[src/rtl/risc_pkg.sv]
// risc_pkg: shared definitions for the VeriRISC datapath.
//   - default data/address/opcode widths
//   - opcode encoding seen by the controller and the inline ALU
//   - phase counter type
package risc_pkg;

    localparam int DWIDTH_DEF = 8;
    localparam int AWIDTH_DEF = 5;
    localparam int OPW_DEF    = 3;

    typedef logic [2:0] phase_t;

    typedef enum logic [2:0] {
        HLT = 3'd0,
        SKZ = 3'd1,
        ADD = 3'd2,
        AND = 3'd3,
        XOR = 3'd4,
        LDA = 3'd5,
        STO = 3'd6,
        JMP = 3'd7
    } opcode_e;

endpackage

[src/rtl/risc_mem.sv]
// risc_mem: 2**AWIDTH x DWIDTH program/data memory.
//   Asynchronous read, synchronous write. While rst is high the preload
//   port owns the write side so a program can be loaded during reset.
// Ports:
//   clk, rst                 clock, synchronous active-high reset
//   prog_we/addr/data        preload write, honoured only while rst=1
//   wr, addr, wdata          run-time write (caller gates with halt)
//   rdata                    mem[addr], combinational
module risc_mem
    import risc_pkg::*;
#(
    parameter int DWIDTH = DWIDTH_DEF,
    parameter int AWIDTH = AWIDTH_DEF
) (
    input  logic              clk,
    input  logic              rst,
    input  logic              prog_we,
    input  logic [AWIDTH-1:0] prog_addr,
    input  logic [DWIDTH-1:0] prog_data,
    input  logic              wr,
    input  logic [AWIDTH-1:0] addr,
    input  logic [DWIDTH-1:0] wdata,
    output logic [DWIDTH-1:0] rdata
);

    logic [DWIDTH-1:0] mem [2**AWIDTH];

    logic              we;
    logic [AWIDTH-1:0] waddr;
    logic [DWIDTH-1:0] wval;

    // Run-time strobes are ignored during reset; only the preload port writes.
    assign we    = rst ? prog_we   : wr;
    assign waddr = rst ? prog_addr : addr;
    assign wval  = rst ? prog_data : wdata;

    // Contents intentionally survive reset.
    always_ff @(posedge clk) begin
        if (we) mem[waddr] <= wval;
    end

    assign rdata = mem[addr];

endmodule

[src/rtl/risc_datapath.sv]
// risc_datapath: execution side of the VeriRISC CPU. Holds the phase
// counter, PC, IR, accumulator, ALU, address mux and memory, and acts on
// the controller's strobes every clock.
// Ports:
//   clk, rst                      clock, synchronous active-high reset
//   sel rd ld_ir inc_pc halt      controller strobes
//   ld_pc data_e ld_ac wr
//   prog_we/addr/data             memory preload during reset
//   phase opcode zero             status back to the controller
//   halted pc_addr ac_value       visible machine state
//   mem_addr data_bus             combinational address and bus
//   bus_conflict                  rd and data_e both asserted
module risc_datapath
    import risc_pkg::*;
#(
    parameter int DWIDTH = DWIDTH_DEF,
    parameter int AWIDTH = AWIDTH_DEF,
    parameter int OPW    = OPW_DEF
) (
    input  logic              clk,
    input  logic              rst,
    input  logic              sel,
    input  logic              rd,
    input  logic              ld_ir,
    input  logic              inc_pc,
    input  logic              halt,
    input  logic              ld_pc,
    input  logic              data_e,
    input  logic              ld_ac,
    input  logic              wr,
    input  logic              prog_we,
    input  logic [AWIDTH-1:0] prog_addr,
    input  logic [DWIDTH-1:0] prog_data,
    output logic [2:0]        phase,
    output logic [OPW-1:0]    opcode,
    output logic              zero,
    output logic              halted,
    output logic [AWIDTH-1:0] pc_addr,
    output logic [DWIDTH-1:0] ac_value,
    output logic [AWIDTH-1:0] mem_addr,
    output logic [DWIDTH-1:0] data_bus,
    output logic              bus_conflict
);

    logic [AWIDTH-1:0] pc;
    logic [DWIDTH-1:0] ir;
    logic [DWIDTH-1:0] ac;
    logic [DWIDTH-1:0] mem_rdata;
    logic [DWIDTH-1:0] alu_result;

    assign opcode       = ir[DWIDTH-1 -: OPW];
    assign zero         = (ac == '0);
    assign pc_addr      = pc;
    assign ac_value     = ac;
    assign mem_addr     = sel ? pc : ir[AWIDTH-1:0];
    // Memory wins the bus; the conflict flag lets the system catch a bad
    // controller instead of silently resolving it.
    assign data_bus     = rd ? mem_rdata : (data_e ? ac : '0);
    assign bus_conflict = rd & data_e;

    risc_mem #(
        .DWIDTH (DWIDTH),
        .AWIDTH (AWIDTH)
    ) u_mem (
        .clk       (clk),
        .rst       (rst),
        .prog_we   (prog_we),
        .prog_addr (prog_addr),
        .prog_data (prog_data),
        .wr        (wr & ~halted),
        .addr      (mem_addr),
        .wdata     (data_bus),
        .rdata     (mem_rdata)
    );

    // Opcodes that don't load the accumulator pass it through, so a stray
    // ld_ac under them is harmless.
    always_comb begin
        alu_result = ac;
        case (opcode)
            OPW'(ADD): alu_result = ac + data_bus;
            OPW'(AND): alu_result = ac & data_bus;
            OPW'(XOR): alu_result = ac ^ data_bus;
            OPW'(LDA): alu_result = data_bus;
            default:   alu_result = ac;
        endcase
    end

    // All strobes act on pre-edge values; once halted nothing moves until rst.
    always_ff @(posedge clk) begin
        if (rst) begin
            phase  <= '0;
            pc     <= '0;
            ir     <= '0;
            ac     <= '0;
            halted <= 1'b0;
        end else if (!halted) begin
            if (halt) halted <= 1'b1;
            else      phase  <= phase + 3'd1;
            if (ld_ir) ir <= data_bus;
            if (ld_pc)       pc <= ir[AWIDTH-1:0];
            else if (inc_pc) pc <= pc + AWIDTH'(1);
            if (ld_ac) ac <= alu_result;
        end
    end

endmodule

[config.mk]
export PLATFORM = ihp-sg13g2
export DESIGN_NAME = risc_datapath
export DESIGN_NICKNAME = d
export VERILOG_FILES = /design/src/rtl/risc_pkg.sv /design/src/rtl/risc_mem.sv /design/src/rtl/risc_datapath.sv
export SDC_FILE = /design/constraint.sdc
export NUM_CORES = 1
export LEC_CHECK = 0
export ABC_AREA = 1
export BUFFER_PORTS_ARGS = -buffer_cell sg13g2_buf_2
export CAP_MARGIN = 20
export CORE_MARGIN = 20
export CORE_UTILIZATION = 45
export DETAILED_ROUTE_END_ITERATION = 6
export PLACE_DENSITY = 0.63
export SLEW_MARGIN = 20
export SYNTH_ARGS = -nofsm -noshare
export SYNTH_HDL_FRONTEND = slang
export SYNTH_SLANG_ARGS = --single-unit
[constraint.sdc]
create_clock -name clk -period 3.1 [get_ports clk]
set_input_delay 0.62 -clock clk [delete_from_list [all_inputs] [get_ports clk]]
set_output_delay 0.62 -clock clk [all_outputs]
set_load 0.1 [all_outputs]
==> results of run 1 <==
-- final cells by class --
type	instances	share of cell area, %
Clock buffer	50	6.46
Clock inverter	1	0.0170
Inverter	107	1.97
Multi-Input combinational cell	1191	32.5
Sequential cell	281	42.9
Tie cell	281	6.36
Timing Repair Buffer	312	9.71
-- metal layers --
| metal | GRT usage (%) | wire [um] |
|---|---|---|
| Metal2 | 22.5 | 29200 |
| Metal3 | 16.3 | 28300 |
| Metal4 | 0.284 | 2340 |
| Metal5 | 0 | 47 |
-- stage by stage --
| stage | cells | area [um^2] | hold WS (ns) |
|---|---|---|---|
| after floorplan | 1995 | 28700 | 0.266 |
| after global placement | 2167 | 29900 | 0.275 |
| after detailed placement | 2167 | 29900 | 0.279 |
| after CTS | 2218 | 32000 | 0.287 |
| after global routing | 2223 | 32100 | 0.298 |
| final | 2223 | 32100 | 0.285 |
-- how the worst min path moves through the flow --
| stage | startpoint | depth (start not counted) | endpoint |
|---|---|---|---|
| detailed placement | u_mem.mem[27][1] | 2 | u_mem.mem[27][1] |
| finish | u_mem.mem[8][1] | 2 | u_mem.mem[8][1] |
| CTS | u_mem.mem[27][1] | 2 | u_mem.mem[27][1] |
| global route | u_mem.mem[17][0] | 2 | u_mem.mem[17][0] |
| global placement | u_mem.mem[28][4] | 2 | u_mem.mem[28][4] |
| floorplan | u_mem.mem[2][0] | 2 | u_mem.mem[2][0] |
-- sequential cells by signal, summed over array words and instances (netlist names) --
| signal | cells |
|---|---|
| pc_addr | 5 |
| u_mem.mem | 256 |
| halted | 1 |
| phase | 3 |
| ac_value | 8 |
| ir | 8 |
-- what timing repair did --
item                                    CTS  global route
endpoints found under the setup margin    0             8
setup buffers                             0             5
gates resized for setup                   0            12
-- logic make-up after synthesis --
logic type	synth area share, %
AO/OA/AOI/OAI	18.5
flip-flops	51.7
AND/OR/NAND/NOR	20.6
other	0.0272
buffers and inverters	9.18
-- report_power, final --
part | total (mW) | internal [mW] | switching, mW
clock network | 3.26 | 2.13 | 1.13
logic | 1.66 | 0.643 | 1.02
registers | 6.16 | 5.90 | 0.263
total | 11.1 | 8.67 | 2.41
-- worst min-delay path, stage by stage (launching register included) --
cell,delay [ns]
dfrbpq_1,0.17
nand2_1,0.04
o21ai_1,0.04
-- Yosys cell counts (all sizes together), types with 15 or more instances --
| library cell | n | area, um^2 |
|---|---|---|
| nand2b | 71 | 671 |
| nand3 | 149 | 1350 |
| dfrbpq | 281 | 13800 |
| nand2 | 390 | 2920 |
| o21ai | 364 | 3300 |
| inv | 107 | 624 |
| a21o | 28 | 356 |
| a221oi | 15 | 218 |
| nor2 | 33 | 243 |
| a21oi | 106 | 989 |
| buf | 135 | 1820 |
==> impl_metrics.py, run 1 <==
metrics = {
    "global_routing": {
        "grt_pass1_wl_mm": 90.3,
        "grt_max_degree": 9,
        "grt_remaining_overflow": 0,
        "antenna_found_initial": 0,
        "globalRouteTotalUtil_pct": 9.62,
        "first_global_vias": 13000,
    },
    "placed_design": {
        "place_congestion": 0.516,
        "io_buffer_count": 59,
        "preCtsSetupSlack_ns": 0.0205,
        "dp_hpwl_mm": 46.4,
    },
    "timing": {
        "slew_violations": 0,
        "setup_viol": 0,
        "hold_viol_final": 0,
        "timing.fmax_ghz": 0.343,
        "clock_skew_ns": 0.0108,
        "relSlewSlack_pct": 86.2,
        "drv_fanout": 0,
        "tns_ns": 0,
        "post-route-min-period_ns": 2.92,
        "worst_pin_slew_ns": 0.345,
        "rsz0062_at_grt": "no",
        "post-route-period-util_pct": 94.2,
        "worst_slack_ns": 0.181,
    },
    "die": {
        "die_width_um": 283,
        "taps": 0,
        "rows": 63,
        "pin_count": 60,
        "start_util_pct": 46.1,
        "core_mm2": 0.0578,
        "die_h_um": 283,
        "dieArea_mm2": 0.0803,
    },
    "routing": {
        "wl_mm": 59.8,
        "drt_iter0_drc": 759,
        "drtAntennaViolNets": 0,
        "first_pass_iters": 4,
        "drc": 0,
        "vias_per_cell": 5.88,
        "wl_per_cell_um": 26.9,
        "vias": 13100,
    },
    "finish": {
        "final_core_util_pct": 55.4,
        "drive_gt1_share_pct": 10.8,
        "final_cell_mix": "364 x o21ai_1, 363 x nand2_1, 281 x dfrbpq_1, 281 x tiehi, 171 x buf_1",
        "area_growth_pct": 20.3,
        "mostFrequentLayoutCell": "o21ai_1",
        "seq_area_mm2": 0.0138,
        "n_antenna_cell": 0,
        "nFillCells": 3256,
        "num-nets-final": 2244,
        "multi_input_area_mm2": 0.0104,
    },
    "clock_network": {
        "clkLatencyLatePin_ns": 0.32,
        "clockBufferDepth": 3,
        "clock-sinks": 281,
        "cts_made_buffers": 45,
        "holdBufCountCts": 0,
        "cts_max_level": 3,
        "cts_tree": "done",
        "root_buffer": "buf_8",
        "path_clk_slew_ns": 0.03,
    },
    "critical_path": {
        "path_max_fanout": 8,
        "path_depth": 18,
        "endpoint_kind": "output port",
        "arrival_ns": 2.30,
        "r2r_setup_slack_ns": 0.67,
        "slowest_stage": "nand3_1",
        "endpoint": "data_bus[5]",
        "worstSetupPathType": "in -> out",
        "slowest_delay_ns": 0.17,
        "required_ns": 2.48,
        "start_kind": "input pin",
        "path_cells": "buf_4 -> inv_8 -> nand2_2 -> nand2_2 -> inv_8 -> buf_8 -> buf_2 -> a21oi_1 -> o21ai_1 -> nand3_1 -> nand3_1 -> nand3_1 -> nand3_1 -> buf_4 -> nand2_1 -> nand2_1 -> inv_2 -> buf_16",
        "r2r_end": "u_mem.mem[13][7]",
        "timing.critical_path.buf_inv": 8,
        "worstReg2RegStart": "pc_addr[0]",
        "cp_top_family": "simple AND/OR/NAND/NOR gates",
        "rr_worst_depth": 18,
        "crit_top_cell": "nand3_1",
        "crit_start": "sel",
    },
    "yosys": {
        "ys.warnings.count": 1,
        "avgSynthCellArea_um2": 15.5,
        "synth_ff_type": "dfrbpq_1",
        "synthCells": 1715,
        "synth_area_mm2": 0.0266,
        "yosysUniqueCellTypes": 30,
        "ys_seq_elements": 281,
        "seq_area_frac_synth_pct": 51.7,
    },
    "power_and_ir_drop": {
        "leakagePower_nw": 1780,
        "power.density_mw_per_mm2": 346,
        "vdd_drop_max_mv": 10.3,
        "power.total_mw": 11.1,
    },
    "min_path": {
        "min-delay-path-class": "reg -> reg",
    },
    "run_status": {
        "status": "complete, no violations",
    },
    "job": {
        "drv_cap": 0,
    },
}
Note: power is estimated with default switching activity, not from simulation.
==> run 2: changes to the inputs <==
- ABC_AREA: 1 -> unset
- GPL_TIMING_DRIVEN: unset -> 0
==> impl_metrics.py, run 2 <==
metrics = {
    "run_status": {
        "status": "complete, but fails checks",
        "violations": "negative setup slack",
    },
    "critical_path": {
        "required_ns": 2.48,
        "timing.critical_path.buf_inv": 13,
        "endpoint_kind": "output port",
        "crit_top_cell": "buf_16",
        "arrival_ns": 2.54,
        "path_max_fanout": 7,
        "r2r_end": "ac_value[6]",
        "r2r_setup_slack_ns": 0.17,
        "rr_worst_depth": 23,
        "path_cells": "buf_16 -> and2_2 -> nor2_2 -> inv_4 -> buf_16 -> buf_16 -> buf_16 -> buf_16 -> buf_16 -> buf_16 -> buf_16 -> buf_16 -> buf_16 -> mux4_1 -> mux4_1 -> mux2_2 -> a22oi_1 -> inv_4 -> buf_16",
        "start_kind": "input pin",
        "slowest_delay_ns": 0.26,
        "worstReg2RegStart": "ir[1]",
        "worstSetupPathType": "in -> out",
        "slowest_stage": "mux4_1",
        "cp_top_family": "buffers and inverters",
    },
    "timing": {
        "clock_skew_ns": 0.0113,
        "timing.fmax_ghz": 0.316,
        "worst_slack_ns": -0.0613,
        "setup_viol": 2,
        "rsz0062_at_grt": "yes",
        "relSlewSlack_pct": 80.5,
        "post-route-period-util_pct": 102,
        "hold_viol_final": 0,
        "slew_violations": 0,
        "worst_pin_slew_ns": 0.488,
        "drv_fanout": 0,
        "post-route-min-period_ns": 3.16,
    },
    "global_routing": {
        "grt_use_metal4_pct": 1.13,
        "grt_max_degree": 9,
        "first_global_vias": 11900,
        "grtUsagemetal2_pct": 25.7,
        "globalRouteTotalUtil_pct": 10.8,
        "antenna_found_initial": 0,
        "grt_pass1_wl_mm": 97.6,
        "top_usage_layer": "Metal2",
        "use_metal3_pct": 17.3,
        "grt_remaining_overflow": 0,
    },
    "finish": {
        "num-nets-final": 1904,
        "mostFrequentLayoutCell": "tiehi",
        "regMostFlops": "u_mem.mem",
        "area_growth_pct": 28.1,
        "nFillCells": 2994,
        "instances_no_fill": 1883,
        "largest_register_ffs": 256,
        "final_cell_mix": "281 x tiehi, 280 x mux2_1, 279 x dfrbpq_1",
        "drive_gt1_share_pct": 14.1,
        "n_antenna_cell": 0,
    },
    "clock_network": {
        "clockBufferDepth": 3,
        "cts_tree": "done",
        "clkLatencyLatePin_ns": 0.31,
        "holdBufCountCts": 0,
        "clock-sinks": 281,
        "root_buffer": "buf_8",
        "cts_max_level": 3,
        "path_clk_slew_ns": 0.02,
        "cts_made_buffers": 45,
    },
    "routing": {
        "first_pass_iters": 5,
        "wl_per_cell_um": 36.4,
        "drtAntennaViolNets": 0,
        "vias": 11900,
        "drt_iter0_drc": 667,
        "drc": 0,
        "vias_per_cell": 6.34,
        "wl_mm": 68.6,
    },
    "yosys": {
        "seq_area_frac_synth_pct": 50.5,
        "yosysMostFrequentCell": "mux2_1",
        "yosysTopAreaCell": "dfrbpq_1",
        "synth_ff_type": "dfrbpq_1",
        "ys_top_cells_by_area": "dfrbpq_1 51%, mux2_1 19%, mux4_1 7.3%",
        "ys.warnings.count": 1,
        "synth_area_mm2": 0.0273,
        "ys_seq_elements": 281,
        "netlist_top_cells_count": "287 x mux2_1, 281 x dfrbpq_1, 106 x buf_1",
        "synth_top_area_share_pct": 50.5,
        "avgSynthCellArea_um2": 20.6,
        "synthCells": 1325,
        "yosysUniqueCellTypes": 37,
    },
    "die": {
        "core_mm2": 0.0595,
        "rows": 64,
        "dieArea_mm2": 0.0819,
        "pin_count": 60,
        "die_width_um": 286,
        "die_h_um": 286,
        "taps": 0,
        "start_util_pct": 45.8,
    },
    "job": {
        "drv_cap": 0,
    },
    "placed_design": {
        "placed_cells": 1738,
        "place_congestion": 0.496,
        "preCtsSetupSlack_ns": -2.70,
        "dp_hpwl_mm": 50.2,
        "io_buffer_count": 57,
    },
    "min_path": {
        "min-delay-path-class": "reg -> reg",
        "min_to": "u_mem.mem[26][0]",
        "hp-start": "u_mem.mem[26][0]",
        "min_path_cells": 1,
    },
    "power_and_ir_drop": {
        "leakagePower_nw": 1800,
        "seqPwrFrac_pct": 53.4,
        "switching_share_pct": 20.9,
        "p_sw_mw": 2.36,
        "power.total_mw": 11.3,
        "vdd_drop_max_mv": 4.08,
        "combPwrFrac_pct": 17.8,
        "clock_power_share_pct": 28.8,
        "internal_power_mw": 8.96,
        "power.density_mw_per_mm2": 324,
    },
}
==> run 2: changes by cell type after synthesis, sizes merged, moves of 52 or more <==
cell / change
nor2: +69
mux4: +52
mux2: +287
inv: -82
a21oi: -55
nand3: -121
nand2: -329
o21ai: -317
==> run 2: kinds of logic after synthesis <==
family | synth area share [%]
compound gates | 6.63
other cells | 0.0266
xor+xnor | 0.373
flops | 50.5
mux | 26.4
simple gates | 11.1
buf+inv | 4.96
==> run 2: power by group through the flow <==
stage               Combinational, mW  Clock, mW  Sequential (mW)
floorplan                        1.23          0             6.02
global placement                 1.63          0             6.06
detailed placement               1.70          0             6.08
CTS                              1.92       3.27             6.04
global route                     2.15       3.39             6.09
finish                           2.01       3.26             6.05
==> run 2: worst max path at each step <==
stage | startpoint | end | slack, ns | depth (start not counted)
final | sel | data_bus[7] | -0.06 | 19
after global routing | sel | data_bus[7] | -0.17 | 19
after CTS | sel | data_bus[7] | -0.15 | 20
after detailed placement | sel | u_mem.mem[28][7] | -2.70 | 22
after global placement | sel | data_bus[7] | -0.81 | 15
after floorplan | sel | u_mem.mem[0][6] | 0.0003 | 16
==> run 2: per-layer routing <==
| metal | routed length (um) | up-vias |
|---|---|---|
| Metal1 | - | 5825 |
| Metal2 | 33500 | 5623 |
| Metal3 | 30400 | 479 |
| Metal4 | 4620 | 8 |
| Metal5 | 65 | - |
==> run 2: area by class of cell <==
type,count,area [um^2],share of cell area (%)
Sequential cell,281,13800,39.4
Multi-Input combinational cell,877,12300,35.2
Timing Repair Buffer,237,3070,8.79
Clock buffer,50,2070,5.93
Tie cell,281,2040,5.84
Buffer,131,1520,4.36
Inverter,25,163,0.468
Clock inverter,1,5.44,0.0156
==> run 2: stage by stage <==
step / TNS [ns] / utilization, % / cell area [um^2] / hold WS (ns)
after floorplan: 0 / - / 29400 / 0.297
after global placement: -111.56 / 50.3 / 29900 / 0.308
after detailed placement: -465.74 / 51.2 / 30500 / 0.309
after CTS: -0.356 / 57.6 / 34200 / 0.319
after global routing: -0.662 / 58.7 / 34900 / 0.322
final: -0.0829 / 58.7 / 34900 / 0.315
==> run 2: timing repair <==
item	4_1_cts	5_1_grt
endpoints found under the setup margin	279	147
setup buffers	70	43
pin swaps	13	19
gates resized for setup	140	78
==> run 3: changes to the inputs <==
- CORE_UTILIZATION: 45 -> 35
- PLACE_DENSITY: 0.63 -> 0.51
==> impl_metrics.py, run 3 (synthesized netlist as in run 2, its figures left out) <==
metrics = {
    "critical_path": {
        "crit_top_cell": "buf_16",
        "path_cells": "buf_16 -> buf_16 -> buf_16 -> nor2b_2 -> nor2_2 -> inv_4 -> buf_16 -> buf_16 -> buf_16 -> buf_16 -> buf_16 -> buf_16 -> buf_16 -> mux4_1 -> a221oi_1 -> a21o_1 -> a21o_2 -> nand2_2 -> buf_8",
        "endpoint_kind": "output port",
        "worstSetupPathType": "in -> out",
        "required_ns": 2.48,
        "slowest_stage": "a221oi_1",
        "slowest_delay_ns": 0.35,
        "arrival_ns": 2.58,
        "path_max_fanout": 6,
        "start_kind": "input pin",
    },
    "timing": {
        "post-route-period-util_pct": 103,
        "relSlewSlack_pct": 81.6,
        "slew_violations": 0,
        "post-route-min-period_ns": 3.20,
        "worst_pin_slew_ns": 0.462,
        "setup_viol": 8,
        "clock_skew_ns": 0.0109,
        "rsz0062_at_grt": "yes",
        "timing.fmax_ghz": 0.312,
        "worst_slack_ns": -0.104,
        "drv_fanout": 0,
        "hold_viol_final": 0,
        "whs_ns": 0.314,
    },
    "die": {
        "start_util_pct": 35.4,
        "taps": 0,
        "die_h_um": 319,
        "pin_count": 60,
        "rows": 73,
        "dieArea_mm2": 0.102,
        "die_width_um": 319,
        "core_mm2": 0.0770,
    },
    "finish": {
        "mostFrequentLayoutCell": "tiehi",
        "area_growth_pct": 30.3,
        "n_antenna_cell": 0,
        "final_cell_mix": "281 x tiehi, 280 x dfrbpq_1, 277 x mux2_1",
        "final_core_util_pct": 46.2,
        "regMostFlops": "u_mem.mem",
        "instances_no_fill": 1911,
        "drive_gt1_share_pct": 14.6,
        "largest_register_ffs": 256,
        "num-nets-final": 1932,
    },
    "placed_design": {
        "dp_hpwl_mm": 53.0,
        "io_buffer_count": 57,
        "placed_cells": 1738,
        "place_congestion": 0.490,
        "preCtsSetupSlack_ns": -2.98,
    },
    "clock_network": {
        "path_clk_slew_ns": 0.02,
        "clockBufferDepth": 3,
        "cts_max_level": 3,
        "cts_tree": "done",
        "holdBufCountCts": 0,
        "clock-sinks": 281,
        "root_buffer": "buf_16",
        "clkLatencyLatePin_ns": 0.27,
        "cts_made_buffers": 45,
    },
    "min_path": {
        "min-delay-path-class": "reg -> reg",
    },
    "job": {
        "drv_cap": 0,
    },
    "routing": {
        "drt_iter0_drc": 688,
        "drc": 0,
        "wl_per_cell_um": 37.8,
        "first_pass_iters": 5,
        "vias_per_cell": 6.12,
        "drtAntennaViolNets": 0,
        "wl_mm": 72.3,
        "vias": 11700,
    },
    "power_and_ir_drop": {
        "vdd_drop_max_mv": 6.24,
        "leakagePower_nw": 2850,
        "power.total_mw": 11.7,
        "power.density_mw_per_mm2": 329,
    },
    "global_routing": {
        "grt_pass1_wl_mm": 101,
        "globalRouteTotalUtil_pct": 9.08,
        "grt_max_degree": 9,
        "antenna_found_initial": 0,
        "grt_remaining_overflow": 0,
        "first_global_vias": 11800,
    },
    "run_status": {
        "status": "complete, but fails checks",
        "violations": "negative setup slack",
    },
}
## run 3: final timing paths
check | start | end | slack, ns | depth (start not counted)
setup reg to reg | ir[1] | ac_value[7] | 0.04 | 23
hold reg to reg | u_mem.mem[27][7] | u_mem.mem[27][7] | 0.31 | 1
hold / removal | u_mem.mem[27][7] | u_mem.mem[27][7] | 0.31 | 1
setup / recovery | sel | data_bus[2] | -0.10 | 19
## run 3: timing repair
item	CTS	global route
pin swaps	15	25
setup buffers	97	81
endpoints found under the setup margin	280	200
gates resized for setup	142	111
gates cloned	0	0
hold endpoints to repair	0	0
## run 3: per-layer routing
metal | track usage (%) | wire length, um
Metal5 | 0.0167 | 228
Metal4 | 0.635 | 3540
Metal3 | 14.7 | 32300
Metal2 | 21.7 | 36200
## run 3: per-stage QoR
stage | TNS, ns | instance area (um^2)
3_3_place_gp | -135.00 | 29900
2_1_floorplan | 0 | 29400
5_1_grt | -4.53 | 35500
4_1_cts | -2.25 | 34300
6_report | -0.514 | 35500
3_5_place_dp | -493.90 | 30500
## run 3: report_power, final
part           total [mW]  internal, mW  switching, mW
logic                2.11          1.10           1.00
registers            6.04          5.80          0.232
clock network        3.53          2.35           1.18
total                11.7          9.25           2.41
## run 3: area by class of cell
class | count | area (um^2)
fillers | 4435 | 41400
flip-flops and latches | 281 | 13800
multi-input cells | 877 | 12300
repair buffers | 264 | 3400
clock buffers | 50 | 2270
tie cells | 281 | 2040
plain buffers | 132 | 1610
inverters | 25 | 161
clock inverters | 1 | 5.44
## run 3: worst max-delay path: cells and delay by family
family | cells | cell delay, ns
AO/OA/AOI/OAI | 3 | 0.67
buffers and inverters | 12 | 0.87
AND/OR/NAND/NOR | 3 | 0.27
multiplexers | 1 | 0.14
